[src/rtl/quadc_ctrl_pkg.sv]
// Shared types for the quad ADC bring-up controller.
// State encoding is visible to software through the state register.
package quadc_ctrl_pkg;

  typedef enum logic [2:0] {
    S_IDLE      = 3'd0,
    S_DCM_RST   = 3'd1,
    S_WAIT_LOCK = 3'd2,
    S_IF_RST    = 3'd3,
    S_WAIT_SYNC = 3'd4,
    S_ALIGNED   = 3'd5,
    S_FAULT     = 3'd6
  } state_e;

  localparam int STATE_W   = 3;
  localparam int RETRY_W   = 3;
  localparam int CNT_W_DEF = 32;

  function automatic logic holds_dcm(state_e s);
    return s inside {S_IDLE, S_DCM_RST, S_FAULT};
  endfunction

  function automatic logic holds_if(state_e s);
    return !(s inside {S_WAIT_SYNC, S_ALIGNED});
  endfunction

endpackage

[src/rtl/quadc_bringup_ctrl_if.sv]
// Control/status bundle between the register block,
// the bring-up controller and the ADC interface.
interface quadc_bringup_ctrl_if #(
  parameter int CNT_W = 32
);
  import quadc_ctrl_pkg::*;

  logic               enable;
  logic               force_resync;
  logic               valid_in;
  logic               sync_in;
  logic               dcm_reset;
  logic               if_reset;
  logic               aligned;
  logic               fault;
  logic [STATE_W-1:0] state;
  logic [RETRY_W-1:0] retry_cnt;
  logic [CNT_W-1:0]   sync_count;
  logic [CNT_W-1:0]   sync_err_count;

  modport master (
    input  enable, force_resync,
    input  valid_in, sync_in,
    output dcm_reset, if_reset,
    output aligned, fault, state, retry_cnt,
    output sync_count, sync_err_count
  );

  modport slave (
    output enable, force_resync,
    output valid_in, sync_in,
    input  dcm_reset, if_reset,
    input  aligned, fault, state, retry_cnt,
    input  sync_count, sync_err_count
  );

endinterface

[src/rtl/quadc_sync_det.sv]
// Two-flop synchroniser; EDGE=1 returns a registered
// one-cycle rising-edge pulse instead of the level.
module quadc_sync_det #(
  parameter bit EDGE = 1'b0
) (
  input  logic clk,
  input  logic rst_n,
  input  logic d,
  output logic q
);

  logic s1, s2, s3, p;

  always_ff @(posedge clk) begin
    if (!rst_n) begin
      s1 <= 1'b0;
      s2 <= 1'b0;
      s3 <= 1'b0;
      p  <= 1'b0;
    end else begin
      s1 <= d;
      s2 <= s1;
      s3 <= s2;
      p  <= s2 & ~s3;
    end
  end

  assign q = EDGE ? p : s2;

endmodule

[src/rtl/quadc_bringup_ctrl.sv]
// Bring-up and health sequencer for the quad ADC
// interface: reset, lock, first sync, then monitor.
module quadc_bringup_ctrl
  import quadc_ctrl_pkg::*;
#(
  parameter int DCM_RST_CYCLES = 16,
  parameter int SETTLE_CYCLES  = 256,
  parameter int TIMEOUT_CYCLES = 1048576,
  parameter int MAX_RETRIES    = 7,
  parameter int SYNC_PERIOD    = 0,
  parameter int SYNC_TOL       = 2,
  parameter int CNT_W          = CNT_W_DEF
) (
  input logic                  user_clk,
  input logic                  reset_n,
  quadc_bringup_ctrl_if.master bus
);

  localparam int T_A =
    (TIMEOUT_CYCLES > SETTLE_CYCLES) ?
    TIMEOUT_CYCLES : SETTLE_CYCLES;
  localparam int T_MAX =
    (T_A > DCM_RST_CYCLES) ? T_A : DCM_RST_CYCLES;
  localparam int TW = $clog2(T_MAX) + 1;

  localparam logic [TW-1:0] T_ONE = TW'(1);
  localparam logic [TW-1:0] DCM_LAST =
    TW'(DCM_RST_CYCLES - 1);
  localparam logic [TW-1:0] SET_LAST =
    TW'(SETTLE_CYCLES - 1);
  localparam logic [TW-1:0] TO_LAST =
    TW'(TIMEOUT_CYCLES - 1);

  localparam int LO_I =
    (SYNC_PERIOD > SYNC_TOL) ? SYNC_PERIOD - SYNC_TOL : 0;
  localparam logic [CNT_W-1:0] P_LO = CNT_W'(LO_I);
  localparam logic [CNT_W-1:0] P_SPAN =
    CNT_W'(SYNC_PERIOD + SYNC_TOL - LO_I);
  localparam logic [CNT_W-1:0] C_ONE = CNT_W'(1);

  localparam logic [RETRY_W-1:0] MAX_R =
    RETRY_W'(MAX_RETRIES);
  localparam logic [RETRY_W-1:0] R_ONE = RETRY_W'(1);

  logic               valid_s, sync_p;
  state_e             st, nxt;
  logic               fail, restart;
  logic [TW-1:0]      tmr;
  logic [RETRY_W-1:0] retry;
  logic [CNT_W-1:0]   ptmr, elapsed;
  logic [CNT_W-1:0]   sync_cnt, err_cnt;
  logic               off_period;
  logic               dcm_q, ifr_q, al_q, flt_q;

  quadc_sync_det #(.EDGE(1'b0)) u_valid (
    .clk   (user_clk),
    .rst_n (reset_n),
    .d     (bus.valid_in),
    .q     (valid_s)
  );

  quadc_sync_det #(.EDGE(1'b1)) u_sync (
    .clk   (user_clk),
    .rst_n (reset_n),
    .d     (bus.sync_in),
    .q     (sync_p)
  );

  // elapsed counts cycles since the previous sync edge
  assign elapsed = (&ptmr) ? ptmr : ptmr + C_ONE;
  assign off_period = (SYNC_PERIOD != 0) &&
    ((elapsed - P_LO) > P_SPAN);

  always_comb begin
    nxt     = st;
    fail    = 1'b0;
    restart = 1'b0;
    if (!bus.enable) begin
      nxt = S_IDLE;
    end else if (bus.force_resync) begin
      nxt     = S_DCM_RST;
      restart = 1'b1;
    end else begin
      unique case (st)
        S_IDLE:
          nxt = S_DCM_RST;
        S_DCM_RST:
          if (tmr == DCM_LAST) nxt = S_WAIT_LOCK;
        S_WAIT_LOCK:
          if (valid_s) nxt = S_IF_RST;
          else if (tmr == TO_LAST) fail = 1'b1;
        S_IF_RST:
          if (!valid_s) fail = 1'b1;
          else if (tmr == SET_LAST) nxt = S_WAIT_SYNC;
        S_WAIT_SYNC:
          if (!valid_s) fail = 1'b1;
          else if (sync_p) nxt = S_ALIGNED;
          else if (tmr == TO_LAST) fail = 1'b1;
        S_ALIGNED:
          if (!valid_s) nxt = S_DCM_RST;
        S_FAULT:
          nxt = S_FAULT;
        default:
          nxt = S_IDLE;
      endcase
      if (fail)
        nxt = (retry == MAX_R) ? S_FAULT : S_DCM_RST;
    end
  end

  always_ff @(posedge user_clk) begin
    if (!reset_n) begin
      st       <= S_IDLE;
      tmr      <= '0;
      retry    <= '0;
      ptmr     <= '0;
      sync_cnt <= '0;
      err_cnt  <= '0;
      dcm_q    <= 1'b1;
      ifr_q    <= 1'b1;
      al_q     <= 1'b0;
      flt_q    <= 1'b0;
    end else begin
      st    <= nxt;
      dcm_q <= holds_dcm(nxt);
      ifr_q <= holds_if(nxt);
      al_q  <= (nxt == S_ALIGNED);
      flt_q <= (nxt == S_FAULT);

      if (nxt != st || restart) tmr <= '0;
      else if (!(&tmr)) tmr <= tmr + T_ONE;

      if (restart)
        retry <= '0;
      else if (fail && retry != MAX_R)
        retry <= retry + R_ONE;
      else if (st == S_WAIT_SYNC && nxt == S_ALIGNED)
        retry <= '0;

      if (st != S_ALIGNED) begin
        ptmr <= '0;
      end else if (nxt == S_ALIGNED && sync_p) begin
        ptmr     <= '0;
        sync_cnt <= sync_cnt + C_ONE;
        if (off_period && !(&err_cnt))
          err_cnt <= err_cnt + C_ONE;
      end else begin
        ptmr <= elapsed;
      end
    end
  end

  assign bus.dcm_reset      = dcm_q;
  assign bus.if_reset       = ifr_q;
  assign bus.aligned        = al_q;
  assign bus.fault          = flt_q;
  assign bus.state          = st;
  assign bus.retry_cnt      = retry;
  assign bus.sync_count     = sync_cnt;
  assign bus.sync_err_count = err_cnt;

endmodule

[src/flat_wrapper.sv]
// flat-port wrapper written by rule: the top's interface ports become plain ports
module quadc_bringup_ctrl_flat import quadc_ctrl_pkg::*;
#(
  parameter int DCM_RST_CYCLES = 16,
  parameter int SETTLE_CYCLES  = 256,
  parameter int TIMEOUT_CYCLES = 1048576,
  parameter int MAX_RETRIES    = 7,
  parameter int SYNC_PERIOD    = 0,
  parameter int SYNC_TOL       = 2,
  parameter int CNT_W          = CNT_W_DEF
)
  (user_clk, reset_n, bus_enable, bus_force_resync, bus_valid_in, bus_sync_in, bus_dcm_reset, bus_if_reset, bus_aligned, bus_fault, bus_state, bus_retry_cnt, bus_sync_count, bus_sync_err_count);
  quadc_bringup_ctrl_if #(.CNT_W(CNT_W)) bus_i ();
  input logic user_clk;
  input logic reset_n;
  input wire logic [$bits(bus_i.enable)-1:0] bus_enable;
  input wire logic [$bits(bus_i.force_resync)-1:0] bus_force_resync;
  input wire logic [$bits(bus_i.valid_in)-1:0] bus_valid_in;
  input wire logic [$bits(bus_i.sync_in)-1:0] bus_sync_in;
  output wire logic [$bits(bus_i.dcm_reset)-1:0] bus_dcm_reset;
  output wire logic [$bits(bus_i.if_reset)-1:0] bus_if_reset;
  output wire logic [$bits(bus_i.aligned)-1:0] bus_aligned;
  output wire logic [$bits(bus_i.fault)-1:0] bus_fault;
  output wire logic [$bits(bus_i.state)-1:0] bus_state;
  output wire logic [$bits(bus_i.retry_cnt)-1:0] bus_retry_cnt;
  output wire logic [$bits(bus_i.sync_count)-1:0] bus_sync_count;
  output wire logic [$bits(bus_i.sync_err_count)-1:0] bus_sync_err_count;
  assign bus_i.enable = bus_enable;
  assign bus_i.force_resync = bus_force_resync;
  assign bus_i.valid_in = bus_valid_in;
  assign bus_i.sync_in = bus_sync_in;
  assign bus_dcm_reset = bus_i.dcm_reset;
  assign bus_if_reset = bus_i.if_reset;
  assign bus_aligned = bus_i.aligned;
  assign bus_fault = bus_i.fault;
  assign bus_state = bus_i.state;
  assign bus_retry_cnt = bus_i.retry_cnt;
  assign bus_sync_count = bus_i.sync_count;
  assign bus_sync_err_count = bus_i.sync_err_count;
  quadc_bringup_ctrl #(.DCM_RST_CYCLES(DCM_RST_CYCLES), .SETTLE_CYCLES(SETTLE_CYCLES), .TIMEOUT_CYCLES(TIMEOUT_CYCLES), .MAX_RETRIES(MAX_RETRIES), .SYNC_PERIOD(SYNC_PERIOD), .SYNC_TOL(SYNC_TOL), .CNT_W(CNT_W)) u_core (.user_clk(user_clk), .reset_n(reset_n), .bus(bus_i));
endmodule
[config.mk]
export PLATFORM = ihp-sg13g2
export DESIGN_NAME = quadc_bringup_ctrl_flat
export DESIGN_NICKNAME = d
export VERILOG_FILES = /design/src/rtl/quadc_ctrl_pkg.sv /design/src/rtl/quadc_bringup_ctrl_if.sv /design/src/rtl/quadc_sync_det.sv /design/src/rtl/quadc_bringup_ctrl.sv /design/src/flat_wrapper.sv
export SDC_FILE = /design/constraint.sdc
export NUM_CORES = 1
export LEC_CHECK = 0
export ABC_CLOCK_PERIOD_IN_PS = 2000
export BUFFER_PORTS_ARGS = -buffer_cell sg13g2_buf_1
export CAP_MARGIN = 20
export CELL_PAD_IN_SITES_DETAIL_PLACEMENT = 0
export CELL_PAD_IN_SITES_GLOBAL_PLACEMENT = 1
export CORE_MARGIN = 35
export CORE_UTILIZATION = 40
export CTS_BUF_LIST = sg13g2_buf_16
export DETAILED_ROUTE_END_ITERATION = 6
export PLACE_DENSITY_LB_ADDON = 0.1
export SYNTH_ARGS = -nofsm -noshare
export SYNTH_HDL_FRONTEND = slang
export SYNTH_SLANG_ARGS = --single-unit
[constraint.sdc]
create_clock -name user_clk -period 2 [get_ports user_clk]
set_input_delay 0.4 -clock user_clk [delete_from_list [all_inputs] [get_ports user_clk]]
set_output_delay 0.4 -clock user_clk [all_outputs]
set_load 0.02 [all_outputs]
[ihp-sg13g2_excerpts/config.mk]
# Some lines of ihp-sg13g2/config.mk
# A value set with ?= is a default, which the design's own settings replace.
export DONT_USE_CELLS += \
sg13g2_lgcp_1 \
sg13g2_sighold \
sg13g2_slgcp_1 \
sg13g2_dfrbp_2
export MIN_ROUTING_LAYER    ?= Metal2
export MAX_ROUTING_LAYER    ?= Metal5
[ihp-sg13g2_excerpts/tech.lef]
# Some lines of ihp-sg13g2/lef/sg13g2_tech.lef
LAYER Metal2
  TYPE ROUTING ;
  DIRECTION VERTICAL ;
  PITCH 0.48 ;
  WIDTH 0.20 ;
END Metal2
LAYER Metal3
  TYPE ROUTING ;
  DIRECTION HORIZONTAL ;
  PITCH 0.42 ;
  WIDTH 0.20 ;
END Metal3
LAYER Metal4
  TYPE ROUTING ;
  DIRECTION VERTICAL ;
  PITCH 0.48 ;
  WIDTH 0.20 ;
END Metal4
LAYER Metal5
  TYPE ROUTING ;
  DIRECTION HORIZONTAL ;
  PITCH 0.42 ;
  WIDTH 0.20 ;
END Metal5
# Some lines of ihp-sg13g2/lef/sg13g2_stdcell.lef
SITE CoreSite
  CLASS CORE ;
  SIZE 0.48 BY 3.78 ;
END CoreSite
[ihp-sg13g2_excerpts/setRC.tcl]
# Some lines of ihp-sg13g2/setRC.tcl
# kohm/um and pF/um, for estimates until the routed wires are extracted.
set_layer_rc -layer Metal2 -resistance 2.53519E-03 -capacitance 1.69121E-04
set_layer_rc -layer Metal3 -resistance 1.54329E-03 -capacitance 1.82832E-04
set_layer_rc -layer Metal4 -resistance 6.31424E-04 -capacitance 1.66454E-04
set_layer_rc -layer Metal5 -resistance 6.84051E-04 -capacitance 8.57431E-05
set_wire_rc -signal -resistance 2.07259E-03 -capacitance 1.73072E-04
set_wire_rc -clock -resistance 2.48603E-03 -capacitance 1.44812E-04
[ihp-sg13g2_excerpts/cells.lib]
/* An excerpt, not the whole library; the values are those that the flow read. Cells: for some kinds
   of gate, the type with the most instances after synthesis (run 1). Some cells of the worst setup
   path after synthesis (run 1) are included. Delay tables are given for some arcs of that path.
   Where several tables fit an arc's edges, the slowest sets its delay; tables that set no delay on
   this path are left out. Other cells, attributes and tables are omitted. */
/* ihp-sg13g2/lib/sg13g2_stdcell_typ_1p20V_25C.lib */
library (sg13g2_stdcell_typ_1p20V_25C) {
  delay_model : table_lookup;
  capacitive_load_unit (1,pf);
  leakage_power_unit : "1pW";
  time_unit : "1ns";
  voltage_unit : "1V";
  input_threshold_pct_fall : 50;
  input_threshold_pct_rise : 50;
  nom_temperature : 25;
  nom_voltage : 1.2;
  output_threshold_pct_fall : 50;
  output_threshold_pct_rise : 50;
  slew_lower_threshold_pct_fall : 20;
  slew_lower_threshold_pct_rise : 20;
  slew_upper_threshold_pct_fall : 80;
  slew_upper_threshold_pct_rise : 80;
  operating_conditions (sg13g2_stdcell_typ_1p20V_25C) {
    process : 1;
    temperature : 25;
    voltage : 1.2;
  }
  lu_table_template (TIMING_DELAY_7x7ds1) {
    variable_1 : input_net_transition;
    variable_2 : total_output_net_capacitance;
  }
  cell (sg13g2_buf_1) {
    area : 7.2576;
    cell_leakage_power : 110.317;
    pin (X) {
      direction : "output";
      function : "A";
    }
    pin (A) {
      direction : "input";
      capacitance : 0.00226339;
      rise_capacitance : 0.00229273;
      fall_capacitance : 0.00223405;
    }
  }
  cell (sg13g2_dfrbpq_1) {
    area : 48.9888;
    cell_leakage_power : 510.516;
    pin (Q) {
      direction : "output";
      function : "IQ";
    }
    pin (CLK) {
      direction : "input";
      capacitance : 0.00276968;
      rise_capacitance : 0.00296935;
      fall_capacitance : 0.00253673;
    }
    pin (D) {
      direction : "input";
      capacitance : 0.00141962;
      rise_capacitance : 0.00140953;
      fall_capacitance : 0.00142972;
    }
    pin (RESET_B) {
      direction : "input";
      capacitance : 0.00508666;
      rise_capacitance : 0.00509659;
      fall_capacitance : 0.00507838;
    }
    ff (IQ,IQN) {
      clear : "RESET_B'";
      clocked_on : "CLK";
      next_state : "D";
    }
  }
  cell (sg13g2_inv_1) {
    area : 5.4432;
    pin (Y) {
      direction : "output";
      function : "!(A)";
      timing () {
        related_pin : "A";
        timing_sense : negative_unate;
        timing_type : combinational;
        cell_rise (TIMING_DELAY_7x7ds1) {
          index_1 ("0.0186, 0.0966, 0.174, 0.3294, 0.6408, 1.263, 2.5074");
          index_2 ("0.001, 0.0234, 0.039, 0.0648, 0.108, 0.18, 0.3");
          values ( \
            "0.0205647, 0.0848969, 0.128137, 0.199515, 0.318905, 0.518173, 0.849492", \
            "0.0398334, 0.127379, 0.172342, 0.243951, 0.363448, 0.563548, 0.894211", \
            "0.0494593, 0.16103, 0.211237, 0.285953, 0.405855, 0.604919, 0.93662", \
            "0.06145, 0.213087, 0.276414, 0.363301, 0.491278, 0.693125, 1.02497", \
            "0.0755205, 0.288689, 0.374069, 0.487653, 0.64212, 0.86334, 1.20383", \
            "0.0904964, 0.386189, 0.508826, 0.663145, 0.869187, 1.1435, 1.52963", \
            "0.103076, 0.507299, 0.680755, 0.904929, 1.19043, 1.56201, 2.05537" \
          );
        }
      }
    }
    pin (A) {
      direction : "input";
      capacitance : 0.00286745;
      rise_capacitance : 0.0029192;
      fall_capacitance : 0.00281571;
    }
  }
  cell (sg13g2_mux2_2) {
    area : 19.9584;
    pin (X) {
      direction : "output";
      function : "(!S*A0)+(S*A1)";
      timing () {
        related_pin : "S";
        timing_sense : negative_unate;
        timing_type : combinational;
        when : "(A0 * !A1)";
        cell_fall (TIMING_DELAY_7x7ds1) {
          index_1 ("0.0186, 0.0966, 0.174, 0.3294, 0.6408, 1.263, 2.5074");
          index_2 ("0.001, 0.0468, 0.078, 0.1296, 0.216, 0.36, 0.6");
          values ( \
            "0.15996, 0.238554, 0.27659, 0.335951, 0.43254, 0.592519, 0.858846", \
            "0.193317, 0.272163, 0.310003, 0.369416, 0.466192, 0.626262, 0.892759", \
            "0.214624, 0.293276, 0.331283, 0.390525, 0.48729, 0.647503, 0.913652", \
            "0.245266, 0.323874, 0.36169, 0.42102, 0.517797, 0.677954, 0.944068", \
            "0.28999, 0.36845, 0.406695, 0.465923, 0.56268, 0.722743, 0.98889", \
            "0.352524, 0.431608, 0.469421, 0.528779, 0.62552, 0.785975, 1.05203", \
            "0.437078, 0.517357, 0.555379, 0.61486, 0.71183, 0.872073, 1.13843" \
          );
        }
      }
    }
    pin (A0) {
      direction : "input";
      capacitance : 0.00277208;
      rise_capacitance : 0.00281155;
      fall_capacitance : 0.0027326;
    }
    pin (A1) {
      direction : "input";
      capacitance : 0.00287527;
      rise_capacitance : 0.00291488;
      fall_capacitance : 0.00283566;
    }
    pin (S) {
      direction : "input";
      capacitance : 0.00504218;
      rise_capacitance : 0.0050886;
      fall_capacitance : 0.00499575;
    }
  }
  cell (sg13g2_nor2_1) {
    area : 7.2576;
    cell_leakage_power : 82.9235;
    pin (Y) {
      direction : "output";
      function : "!(A+B)";
    }
    pin (A) {
      direction : "input";
      capacitance : 0.00304068;
      rise_capacitance : 0.00301218;
      fall_capacitance : 0.00306918;
    }
    pin (B) {
      direction : "input";
      capacitance : 0.00291906;
      rise_capacitance : 0.00299277;
      fall_capacitance : 0.00284534;
    }
  }
  cell (sg13g2_or2_1) {
    area : 9.072;
    pin (X) {
      direction : "output";
      function : "(A+B)";
      timing () {
        related_pin : "B";
        timing_sense : positive_unate;
        timing_type : combinational;
        cell_rise (TIMING_DELAY_7x7ds1) {
          index_1 ("0.0186, 0.0966, 0.174, 0.3294, 0.6408, 1.263, 2.5074");
          index_2 ("0.001, 0.0234, 0.039, 0.0648, 0.108, 0.18, 0.3");
          values ( \
            "0.0521907, 0.117816, 0.161141, 0.232647, 0.352077, 0.551049, 0.882594", \
            "0.0863646, 0.152687, 0.196159, 0.267878, 0.387377, 0.586647, 0.917926", \
            "0.107793, 0.174958, 0.218268, 0.289655, 0.40913, 0.608383, 0.940146", \
            "0.137422, 0.208057, 0.251153, 0.322367, 0.44155, 0.640166, 0.97187", \
            "0.17784, 0.256269, 0.299015, 0.369789, 0.488455, 0.687615, 1.01918", \
            "0.228646, 0.320902, 0.363674, 0.434384, 0.553135, 0.751489, 1.08225", \
            "0.29044, 0.405485, 0.452266, 0.524548, 0.644337, 0.84397, 1.17449" \
          );
        }
      }
    }
    pin (A) {
      direction : "input";
      capacitance : 0.00246875;
      rise_capacitance : 0.0024593;
      fall_capacitance : 0.00247819;
    }
    pin (B) {
      direction : "input";
      capacitance : 0.00229712;
      rise_capacitance : 0.00234896;
      fall_capacitance : 0.00224527;
    }
  }
}
# Word level (Yosys, flattened, before mapping)
# Index checks and enable logic that the tools add are counted.
# W data, S select, Z words.
# op_classes
addsub,3
n_eq_ne,17
muxes,26
n_bitwise,4
reduce_logical,14
# op_table
cell,count
$mux W3,13
$add A32 B1 Y32 const B,1
$add A21 B1 Y21 const B,1
$eq A21 B20 Y1 const B,1
$eq A21 B4 Y1 const B,1
$eq A21 B8 Y1 const B,1
$eq A3 B3 Y1 const B,7
$pmux W3 S7,1
$reduce_and A21 Y1,1
$mux W1,11
$eq A3 B1 Y1 const B,2
$eq A3 B2 Y1 const B,2
$logic_not A3 Y1,2
$ne A3 B3 Y1 const B,2
$reduce_bool A2 Y1,2
$reduce_or A2 Y1,2
$add A3 B1 Y3 const B,1
$logic_and A1 B1 Y1,3
$ne A3 B3 Y1,1
$not A1 Y1,3
$pmux W1 S3,1
$reduce_bool A3 Y1,1
$reduce_and A2 Y1,1
$and A1 B1 Y1,1
other kinds (2),2
# totals
reg_bits,69
in_bits,6
wordCells,78

# Logic depth before layout (Yosys ltp)
# Gate-level depths: netlist (run 1).
# logic_depth
word_depth,14
ltp_mapped,10
ltp_nobuf,8

# Modules after synthesis
# From an unflattened synthesis (run 1), not the netlist that was laid out.
# unflattened
hier_cells,466
hier_area_um2,7268.3
# by_module_without_submodules
module,n_inst,cells_per_inst,area_per_inst_um2
quadc_bringup_ctrl,1,452,6900.0
quadc_sync_det (u_core.u_sync),1,9,244.9
quadc_sync_det (u_core.u_valid),1,5,123.4

# Worst setup path after synthesis (run 1)
# OpenSTA, ideal clock, no wires.
# synth_timing
kind,register -> register
start,"register u_core.st[2], in the netlist u_core.bus.state[2]"
end,register u_core.tmr[0]
setup_ns,0.130
arrival_ns,1.546
required_ns,1.870
slack_ns,0.324
path_stages_with_launch,11
n_path_buf,3
period_less_slack_ns,1.676
cell_sequence,dfrbpq_1 buf_2 inv_1 a22oi_1 nor4_2 or2_1 buf_8 a21o_2 mux2_2 buf_8 nor3_1
# synth_via
elab_chain_len,10
# synth_rtl
element,line_no,source
start: declaration,quadc_bringup_ctrl.sv:46,"state_e st, nxt;"
start signal: assignment,quadc_bringup_ctrl.sv:124,st <= nxt;
$eq A3 B3 Y1 / $eq A3 B2 Y1 (equally long branches),quadc_bringup_ctrl.sv:84,unique case (st)
$pmux W1 S3,quadc_bringup_ctrl.sv:84,
$mux W1,quadc_bringup_ctrl.sv:80,end else if (bus.force_resync) begin
$mux W1,quadc_bringup_ctrl.sv:78,if (!bus.enable) begin
$mux W3,quadc_bringup_ctrl.sv:106,if (fail)
$mux W3,quadc_bringup_ctrl.sv:80,
$mux W3,quadc_bringup_ctrl.sv:78,
$ne A3 B3 Y1 *,quadc_bringup_ctrl.sv:130,if (nxt != st || restart) tmr <= '0;
$logic_or A1 B1 Y1 *,quadc_bringup_ctrl.sv:130,
$reduce_or A2 Y1 (no source line) *,-,
end signal: assignment,quadc_bringup_ctrl.sv:131,else if (!(&tmr)) tmr <= tmr + T_ONE;
end: declaration,quadc_bringup_ctrl.sv:48,logic [TW-1:0] tmr;
# Every way passes the cells marked *; elsewhere a longest branch is shown, timed or not. The select of a mux whose other input is x is not followed.
# A chain may end at the register's enable or synchronous reset.

# Worst setup path after layout (run 1)
# layout_timing
start,register u_core.tmr[2]
end,register u_core.tmr[15]
# layout_via
elab_chain_len,13
# layout_rtl
element,line_no,source
$eq A21 B20 Y1,"quadc_bringup_ctrl.sv:91, quadc_bringup_ctrl.sv:98",
$mux W1,"quadc_bringup_ctrl.sv:91, quadc_bringup_ctrl.sv:98",
$mux W1,quadc_bringup_ctrl.sv:97,else if (sync_p) nxt = S_ALIGNED;
$mux W1,quadc_bringup_ctrl.sv:96,if (!valid_s) fail = 1'b1;
$pmux W1 S3,quadc_bringup_ctrl.sv:84,
$mux W1,quadc_bringup_ctrl.sv:80,
$mux W1,quadc_bringup_ctrl.sv:78,
$mux W3,quadc_bringup_ctrl.sv:106,
$mux W3,quadc_bringup_ctrl.sv:80,
$mux W3,quadc_bringup_ctrl.sv:78,
$ne A3 B3 Y1,quadc_bringup_ctrl.sv:130,
$logic_or A1 B1 Y1,quadc_bringup_ctrl.sv:130,
$reduce_or A2 Y1 (no source line),-,
# Several ways; a longest one is shown, not always the timed one. The select of a mux whose other input is x is not followed.

# The excerpt's cells in the synthesized netlist (run 1)
# synth_cell_usage
lib_cell,count,total_area_um2
dfrbpq_1,69,3380.2
nor2_1,47,341.1
buf_1,39,283.0
inv_1,14,76.2
or2_1,8,72.6
mux2_2,1,20.0
types not in the excerpt (30),254,3010.1
total,432,7183.2

# Slew, load and delay along the worst setup path after synthesis (run 1)
# OpenSTA, ideal clock, no wires.
# synth_path_start
kind,register -> register
launch_clk_at_ns,0.0000
# synth_path_arcs
lib_cell,pins,edges,in_slew_ns,load_cap_pF,cell_delay_ns
dfrbpq_1,CLK to Q,rise to fall,0.0000,0.0248,0.2032
buf_2,A to X,fall to fall,0.0829,0.0287,0.1289
inv_1,A to Y,fall to rise,0.0571,0.0223,0.1021
a22oi_1,B2 to Y,rise to fall,0.1012,0.0057,0.0844
nor4_2,B to Y,fall to rise,0.0733,0.0289,0.2924
or2_1,B to X,rise to rise,0.2999,0.0087,0.1559
buf_8,A to X,rise to rise,0.0539,0.0171,0.0793
a21o_2,A1 to X,rise to rise,0.0238,0.0115,0.1066
mux2_2,S to X,rise to fall,0.0418,0.0227,0.2071
buf_8,A to X,fall to fall,0.0662,0.0555,0.1051
nor3_1,B to Y,fall to rise,0.0374,0.0014,0.0810
# synth_path_end
arrival_ns,1.5459
required_ns,1.8699
slack_ns,0.3240

==> qor.yml, run 1 <==
whs_path_depth: 1
arrival_ns: 1.85
timing.rr.start: "u_core.tmr[2]"
critical_path_peak_fanout: 8
routed-wl-metal3_mm: 6.21
setup_tns_ns: 0
reg2regPathDepth: 8
worstReg2RegEnd: "u_core.tmr[15]"
fillers: 1015
drtIter0Drc: 121
relSlewSlack_pct: 85.2
intPower_mw: 3.13
power_switching_uw: 594
cts_tree: "built"
diodes: 0
seqPwrFrac_pct: 50.3
post-cts-setup-buffer-count: 0
dpl.hpwl_mm: 11.7
ys_warn_count: 1
place_congestion: 0.544
crit_required_ns: 2.09
avgSynthCellArea_um2: 16.6
io_pins: 80
core_area_um2: 17200
finalSetupViolCount: 0
rows: 34
port_buffers: 47
worst_setup_path_end_kind: "flip-flop"
drv_slew: 0
fmax_ghz: 0.566
drv_fanout: 1
timing.final.ws_setup_ns: 0.233
p_leak_nw: 556
first_global_vias: 3223
post-route-period-util_pct: 88.4
synth.distinct_cells: 36
netlist.area_leader.share_pct: 47.1
cts_root_buf: "buf_16"
highest_layer: "Metal4"
violations: "fanout limit"
hold_viol: 0
antenna_found_initial: 0
vias: 3096
die_x_um: 204
hold_path_class: "reg -> reg"
cts_max_level: 4
ys_seq_elements: 69
grt_pass1_wl_mm: 22.2
gr-total-overflow: 0
pre_cts_slack_ns: 0.209
power_density_nw_per_um2: 422
min_to: "u_core.u_sync.q"
power_frac_comb_pct: 2.9
area_delta_synth_final_pct: 23.0
timing_worst_setup_path_type: "reg -> reg"
pwr-share-clk_pct: 46.8
cts_resized: 0
status: "finished with violations"
nets: 578
worstMarginPinSlew_ns: 0.372
yosys.area.top_type: "dfrbpq_1"
vias_per_cell: 5.33
hold_buffers: 0
tap_cells: 0
metal4_length_um: 197
wl_metal2_mm: 8.13
clk_pin_slew_worst_paths_ns: 0.02
fin_crit_ns: 1.77
synth_area_leaders: "dfrbpq_1, xnor2_1, nor3_2"
cts_buffer_depth: 2
grt_usage_pct: 4.70
ir_drop_mv: 5.65
fin_skew_ns: 0.00741
ys_seq_area_share_pct: 47.1
die_y_um: 204
numCtsBuffers: 17
cts_sinks: 69
rrSetupSlack_ns: 0.23
hp-start: "u_core.u_sync.s3"
wl_per_cell_um: 25.0
firstDrtPassIters: 4
drtAntennaViolNets: 0
grt_max_degree: 17
switching_share_pct: 15.9
rsz0062_at_grt: "false"
routed_wl_mm: 14.5
dieArea_um2: 41600
clk_latency_ns: 0.21
start_kind: "flip-flop"
syn_area_um2: 7180
initial_utilization_pct: 41.7
drc: 0
maxCapViolCount: 0
drive_gt1_share_pct: 7.92
syn_inst: 432
==> cells in the final DEF, fill, tap and decap left out, drive strengths merged, types with 12 or more instances in the layout <==
cell type / synthesis / final
tiehi: 1 / 69
dfrbpq: 69 / 69
a21oi: 12 / 12
and2: 16 / 16
buf: 48 / 87
xor2: 16 / 16
nor2: 47 / 47
nor3: 33 / 33
nand4: 16 / 16
nand3: 20 / 20
xnor2: 31 / 31
nand2: 21 / 21
nor4: 16 / 16
tielo: 1 / 32
inv: 14 / 25
==> layer usage <==
layer   GRT usage [%]  vias to the layer above
Metal5              0                        -
Metal3           7.61                       40
Metal2           11.6                     1363
Metal4              0                        0
Metal1              -                     1693
==> sequential cells by signal, summed over array words and instances, names as in the netlist, 3 cells and up <==
name / cells
u_core.bus.sync_count: 32
u_core.bus.retry_cnt: 3
u_core.bus.state: 3
u_core.tmr: 21
==> critical path: stages (launching register included) <==
cell and delay (ns):
dfrbpq_1 0.20, nand4_1 0.22, or2_1 0.19, nor4_2 0.16, or2_1 0.17, a21o_2 0.16, mux2_2 0.25, buf_2 0.18
nor3_2 0.11
==> cell families (layout without fill, tap and decap cells) <==
logic type | after synthesis | in the layout | share of synthesized area [%]
flops | 69 | 69 | 47.1
other cells | 2 | 101 | 0.202
mux | 5 | 5 | 1.29
xor+xnor | 47 | 47 | 9.50
compound gates | 34 | 34 | 4.92
buf+inv | 62 | 112 | 7.22
simple gates | 213 | 213 | 29.8
==> worst max-delay path by stage <==
stage / startpoint / end / slack, ns / cells after the start
global route: u_core.tmr[1] / u_core.tmr[15] / 0.06 / 8
CTS: u_core.tmr[1] / u_core.tmr[15] / 0.19 / 8
finish: u_core.tmr[2] / u_core.tmr[15] / 0.23 / 8
global placement: u_core.bus.state[2] / u_core.tmr[15] / 0.28 / 8
floorplan: u_core.bus.state[2] / u_core.tmr[0] / 0.32 / 10
detailed placement: u_core.tmr[1] / u_core.tmr[15] / 0.21 / 8
==> final cells by class <==
type	count	area (um2)	area share, %
clock buffer	17	771	8.73
tie	101	733	8.30
inverter	14	76.2	0.863
sequential	69	3380	38.3
multi-input combinational	299	3270	37.0
timing repair buffer	70	543	6.14
clock inverter	11	59.9	0.678
==> power by group through the flow <==
stage	Sequential, mW	Clock (mW)	Combinational [mW]
floorplan	1.89	0	0.0949
global placement	1.89	0	0.0985
detailed placement	1.89	0	0.0986
CTS	1.88	1.78	0.0988
global route	1.88	1.83	0.121
finish	1.88	1.74	0.107
==> Yosys cell counts (all sizes together) <==
library cell and n:
a21oi 12, nand3 20, nor3 33, or3 5, a221oi 3, tielo 1
nor2 47, or4 2, xnor2 31, and3 7, dfrbpq 69, and2 16
nand2b 6, nor4 16, nor2b 8, a22oi 1, nand2 21, mux2 5
nand4 16, or2 8, and4 6, buf 48, tiehi 1, xor2 16
a21o 7, o21ai 11, nand3b 2, inv 14
==> per-stage QoR <==
stage / hold WS [ns] / instances / util (%) / cell area, um2 / power, mW
floorplan: 0.214 / 531 / - / 7900 / 1.99
global placement: 0.222 / 553 / 46.5 / 8000 / 1.99
detailed placement: 0.224 / 553 / 46.5 / 8000 / 1.99
CTS: 0.232 / 581 / 51.3 / 8830 / 3.76
global route: 0.233 / 581 / 51.3 / 8830 / 3.83
finish: 0.224 / 581 / 51.3 / 8830 / 3.73
No activity file was read; power rests on OpenSTA's default activity.
==> run 2: changes to the inputs <==
--- a/config.mk
+++ b/config.mk
@@ -5,7 +5,7 @@
 export SDC_FILE = /design/constraint.sdc
 export NUM_CORES = 1
 export LEC_CHECK = 0
-export ABC_CLOCK_PERIOD_IN_PS = 2000
+export ABC_CLOCK_PERIOD_IN_PS = 2200
 export BUFFER_PORTS_ARGS = -buffer_cell sg13g2_buf_1
 export CAP_MARGIN = 20
 export CELL_PAD_IN_SITES_DETAIL_PLACEMENT = 0
@@ -15,6 +15,7 @@
 export CTS_BUF_LIST = sg13g2_buf_16
 export DETAILED_ROUTE_END_ITERATION = 6
 export PLACE_DENSITY_LB_ADDON = 0.1
+export SKIP_CTS_REPAIR_TIMING = 1
 export SYNTH_ARGS = -nofsm -noshare
 export SYNTH_HDL_FRONTEND = slang
 export SYNTH_SLANG_ARGS = --single-unit
==> constraint.sdc (replaced) <==
create_clock -name user_clk -period 2.2 [get_ports user_clk]
set_input_delay 0.44 -clock user_clk [delete_from_list [all_inputs] [get_ports user_clk]]
set_output_delay 0.44 -clock user_clk [all_outputs]
set_load 0.02 [all_outputs]
==> qor.yml, run 2 (same netlist as run 1, synthesis figures left out) <==
power_frac_comb_pct: 2.7
cp.depth: 10
drc: 0
final_cell_mix: "dfrbpq_1, tiehi, buf_1"
drtIter0Drc: 112
clk_latency_ns: 0.21
nets: 573
io_pins: 80
drive_gt1_share_pct: 7.99
drv_fanout: 1
drv_slew: 0
gr-total-overflow: 0
violations: "fanout limit"
crit_top_cell: "buf_1"
rrSetupSlack_ns: 0.32
tap_cells: 0
cpLargestDelayFamily: "simple AND/OR/NAND/NOR gates"
grt_pass1_wl_mm: 21.5
worstMarginPinSlew_ns: 0.385
dieArea_um2: 41600
firstDrtPassIters: 4
timing.rr.start: "u_core.bus.state[1]"
cts_max_level: 4
vias_per_cell: 5.25
start_kind: "flip-flop"
cp-startpoint: "u_core.bus.state[1]"
rows: 34
finalSetupViolCount: 0
critPathSlowestCell: "dfrbpq_1"
drtAntennaViolNets: 0
area_delta_synth_final_pct: 22.1
largest_register_ffs: 32
cts_buffer_depth: 2
power_mw: 3.39
maxCapViolCount: 0
cp-endpoint: "u_core.tmr[13]"
numCtsBuffers: 17
relSlewSlack_pct: 84.7
fin_crit_ns: 1.88
fillers: 1015
vias: 3025
first_global_vias: 3146
antenna_found_initial: 0
arrival_ns: 1.96
routed_wl_mm: 14.2
power_density_nw_per_um2: 386
clk_pin_slew_worst_paths_ns: 0.02
hold_path_class: "reg -> reg"
critPathBufInv: 3
place_congestion: 0.543
initial_utilization_pct: 41.7
diodes: 0
cts_sinks: 69
power_switching_uw: 542
intPower_mw: 2.84
cts_tree: "built"
critical_path_peak_fanout: 8
ir_drop_mv: 3.06
crit_required_ns: 2.28
fmax_ghz: 0.533
pwr-share-clk_pct: 46.9
grt_max_degree: 17
fin_skew_ns: 0.00572
post-route-period-util_pct: 85.2
worstReg2RegEnd: "u_core.tmr[13]"
worst_setup_path_end_kind: "flip-flop"
grt_usage_pct: 4.61
p_leak_nw: 560
die_y_um: 204
port_buffers: 47
status: "finished with violations"
cp_cell_sequence: "buf_1 -> nor2b_1 -> a22oi_1 -> nor4_2 -> buf_1 -> nor3_1 -> a221oi_1 -> nand2b_2 -> buf_2 -> nor3_2"
switching_share_pct: 16.0
hold_viol: 0
cts_root_buf: "buf_16"
whs_path_depth: 1
seqPwrFrac_pct: 50.3
core_area_um2: 17200
wl_per_cell_um: 24.7
reg2regPathDepth: 10
timing_worst_setup_path_type: "reg -> reg"
setup_tns_ns: 0
rsz0062_at_grt: "false"
die_x_um: 204
dpl.hpwl_mm: 11.5
critPathMaxStageDelay_ns: 0.24
==> run 2: changes by cell type in the layout (fill, tap and decap cells not counted) <==
cell	change
buf_2	+2
buf_1	-5
buf_8	-2
==> run 2: layer usage <==
metal   part of all wire (%)  wire (um)  track usage (%)  vias to the layer above
Metal3                    44       6250             7.57                       19
Metal5                     0          0                0                        -
Metal1                     -          -                -                     1683
Metal4                  0.48         68                0                        0
Metal2                    56       7900             11.2                     1323
==> run 2: stage by stage <==
stage	util, %	area [um2]	cells	hold WS, ns	setup slack [ns]
global route	50.9	8770	576	0.235	0.116
CTS	50.9	8770	576	0.229	0.298
floorplan	-	7900	531	0.214	0.524
detailed placement	46.1	7940	548	0.224	0.324
finish	50.9	8770	576	0.228	0.325
global placement	46.1	7940	548	0.225	0.323
==> run 2: worst min path at each step <==
| stage | startpoint | endpoint | slack [ns] |
|---|---|---|---|
| 6_report | u_core.u_sync.s3 | u_core.u_sync.q | 0.23 |
| 4_1_cts | u_core.u_sync.s3 | u_core.u_sync.q | 0.23 |
| 5_1_grt | u_core.u_sync.s3 | u_core.u_sync.q | 0.24 |
| 2_1_floorplan | u_core.u_sync.s3 | u_core.u_sync.q | 0.21 |
| 3_3_place_gp | u_core.u_sync.s3 | u_core.u_sync.q | 0.22 |
| 3_5_place_dp | u_core.u_sync.s3 | u_core.u_sync.q | 0.22 |
==> run 2: power groups by stage <==
stage / logic (mW) / clock network (mW) / registers, mW
floorplan: 0.0863 / 0 / 1.72
global placement: 0.0848 / 0 / 1.72
detailed placement: 0.0846 / 0 / 1.72
CTS: 0.0848 / 1.63 / 1.71
global route: 0.105 / 1.67 / 1.71
finish: 0.0921 / 1.59 / 1.71
==> run 2: cell type report <==
cell class                      instances  area, um2  share of cell area, %
Clock inverter                         11       59.9                  0.683
Timing Repair Buffer                   65        477                   5.44
Multi-Input combinational cell        299       3270                   37.3
Tie cell                              101        733                   8.36
Sequential cell                        69       3380                   38.6
Inverter                               14       76.2                  0.869
Clock buffer                           17        771                   8.80
==> run 3: changes to the inputs <==
--- a/config.mk
+++ b/config.mk
@@ -5,6 +5,7 @@
 export SDC_FILE = /design/constraint.sdc
 export NUM_CORES = 1
 export LEC_CHECK = 0
+export ABC_AREA = 1
 export ABC_CLOCK_PERIOD_IN_PS = 2200
 export BUFFER_PORTS_ARGS = -buffer_cell sg13g2_buf_1
 export CAP_MARGIN = 20
@@ -15,6 +16,7 @@
 export CTS_BUF_LIST = sg13g2_buf_16
 export DETAILED_ROUTE_END_ITERATION = 6
 export PLACE_DENSITY_LB_ADDON = 0.1
+export RECOVER_POWER = 50
 export SKIP_CTS_REPAIR_TIMING = 1
 export SYNTH_ARGS = -nofsm -noshare
 export SYNTH_HDL_FRONTEND = slang
==> qor.yml, run 3 <==
status: "finished with violations"
violations: "fanout limit"
core_area_um2: 15900
clk_latency_ns: 0.21
nets: 655
synth_common_cells: "nor2_1, dfrbpq_1, inv_1"
p_leak_nw: 477
timing_worst_setup_path_type: "reg -> reg"
timing.rr.start: "u_core.tmr[9]"
worst_setup_path_end_kind: "flip-flop"
hold_viol: 0
power_density_nw_per_um2: 385
final_common_cell: "buf_1"
drv_slew: 0
hp-start: "u_core.u_sync.s3"
rsz0062_at_grt: "true"
start_kind: "flip-flop"
ir_drop_mv: 4.19
fmax_ghz: 0.462
yosys.area.top_type: "dfrbpq_1"
area_delta_synth_final_pct: 33.9
drtIter0Drc: 104
synth.most_common_cell: "nor2_1"
vias_per_cell: 4.76
grt_max_degree: 17
syn_area_um2: 6530
vias: 3134
post-route-period-util_pct: 98.5
finalSetupViolCount: 0
antenna_found_initial: 0
io_pins: 80
numCtsBuffers: 17
critical_path_peak_fanout: 4
final_cell_mix: "buf_1, inv_1, tiehi"
hold_path_class: "reg -> reg"
synth.distinct_cells: 28
dieArea_um2: 39100
cts_root_buf: "buf_16"
grt_usage_pct: 4.67
clk_pin_slew_worst_paths_ns: 0.02
drtAntennaViolNets: 0
diodes: 0
syn_inst: 461
port_buffers: 47
placed_area_um2: 7610
tap_cells: 0
drive_gt1_share_pct: 13.2
avgSynthCellArea_um2: 14.2
power_mw: 3.36
crit_required_ns: 2.28
gr-total-overflow: 0
reg2regPathDepth: 23
routed-wl-metal3_mm: 5.41
fin_skew_ns: 0.00721
initial_utilization_pct: 41.0
first_global_vias: 3188
synth_ff_type: "dfrbpq_1"
worstMarginPinSlew_ns: 0.306
synth_area_leaders: "dfrbpq_1, nor2_1, nand2_1"
ys_seq_area_share_pct: 51.8
place_congestion: 0.521
cts_buffer_depth: 2
min_to: "u_core.u_sync.q"
dpl.hpwl_mm: 10.9
rows: 33
ys_seq_elements: 69
rrSetupSlack_ns: 0.03
ys_warn_count: 1
cts_sinks: 69
fin_crit_ns: 2.17
maxCapViolCount: 0
routed_wl_mm: 13.4
die_x_um: 198
die_y_um: 198
metal4_length_um: 139
arrival_ns: 2.25
cts_tree: "built"
netlist.area_leader.share_pct: 51.8
whs_path_depth: 1
wl_per_cell_um: 20.4
wl_metal2_mm: 7.88
grt_pass1_wl_mm: 20.4
relSlewSlack_pct: 87.8
fin_area_um2: 8740
largest_register_ffs: 32
drc: 0
drv_fanout: 1
cts_max_level: 4
firstDrtPassIters: 4
worstReg2RegEnd: "u_core.bus.sync_count[15]"
==> run 3: worst max path at each step <==
| stage | from | slack [ns] | end |
|---|---|---|---|
| detailed placement | u_core.tmr[13] | -0.02 | u_core.bus.sync_count[31] |
| floorplan | u_core.tmr[11] | 0.004 | u_core.bus.sync_count[15] |
| global route | u_core.tmr[12] | -0.09 | u_core.bus.sync_count[15] |
| CTS | u_core.tmr[13] | -0.03 | u_core.bus.sync_count[15] |
| global placement | u_core.tmr[13] | -0.02 | u_core.bus.sync_count[15] |
| finish | u_core.tmr[9] | 0.03 | u_core.bus.sync_count[15] |
==> run 3: cell type report <==
type | instances | area [um2]
clock inverter | 11 | 59.9
tie | 101 | 733
sequential | 69 | 3400
multi-input combinational | 288 | 2600
timing repair buffer | 108 | 829
inverter | 64 | 352
fill | 965 | 7190
clock buffer | 17 | 771
==> run 3: through the flow <==
step | worst slack [ns] | cells | util (%) | hold WS (ns) | TNS [ns]
detailed placement | -0.0167 | 607 | 47.8 | 0.227 | -0.0270
finish | 0.0340 | 658 | 54.9 | 0.235 | 0
floorplan | 0.00394 | 560 | - | 0.219 | 0
CTS | -0.0312 | 635 | 53.0 | 0.240 | -0.0633
global placement | -0.0160 | 607 | 47.8 | 0.225 | -0.0160
global route | -0.0923 | 658 | 54.9 | 0.264 | -0.566
==> run 3: kinds of logic (layout without fill, tap and decap cells) <==
group | count (synthesis) | after routing | share of synthesized area, %
simple gates | 255 | 255 | 33.3
other cells | 2 | 101 | 0.222
buf+inv | 102 | 200 | 9.62
xor+xnor | 4 | 4 | 0.889
flops | 69 | 69 | 51.8
compound gates | 29 | 29 | 4.22
==> run 3: critical path, cell delays in order, from the launching register on <==
cell and delay (ns):
dfrbpq_1 0.21, nand2_1 0.06, inv_1 0.03, nand3_1 0.11, nor3_2 0.13, nand4_1 0.10
buf_2 0.12, buf_1 0.08, nand3_1 0.06, a21oi_2 0.08, nor2_2 0.07, nand3_1 0.08
buf_4 0.10, buf_4 0.08, nor2_2 0.07, nand3_1 0.12, nor2b_2 0.08, nand2_2 0.07
nor2_2 0.08, inv_2 0.05, nor2_2 0.07, and2_2 0.12, nor2_2 0.03, nor3_2 0.06
==> run 3: power breakdown <==
| part | switching [mW] | internal, mW |
|---|---|---|
| clock network | 0.439 | 1.13 |
| registers | 0.00357 | 1.71 |
| logic | 0.0709 | 0.0155 |
==> run 3: metal layers <==
layer   share of wire, %  vias up  GRT usage (%)
Metal5                 0        -              0
Metal4               1.0        0              0
Metal3                40       30           7.07
Metal2                59     1335           12.1
Metal1                 -     1769              -
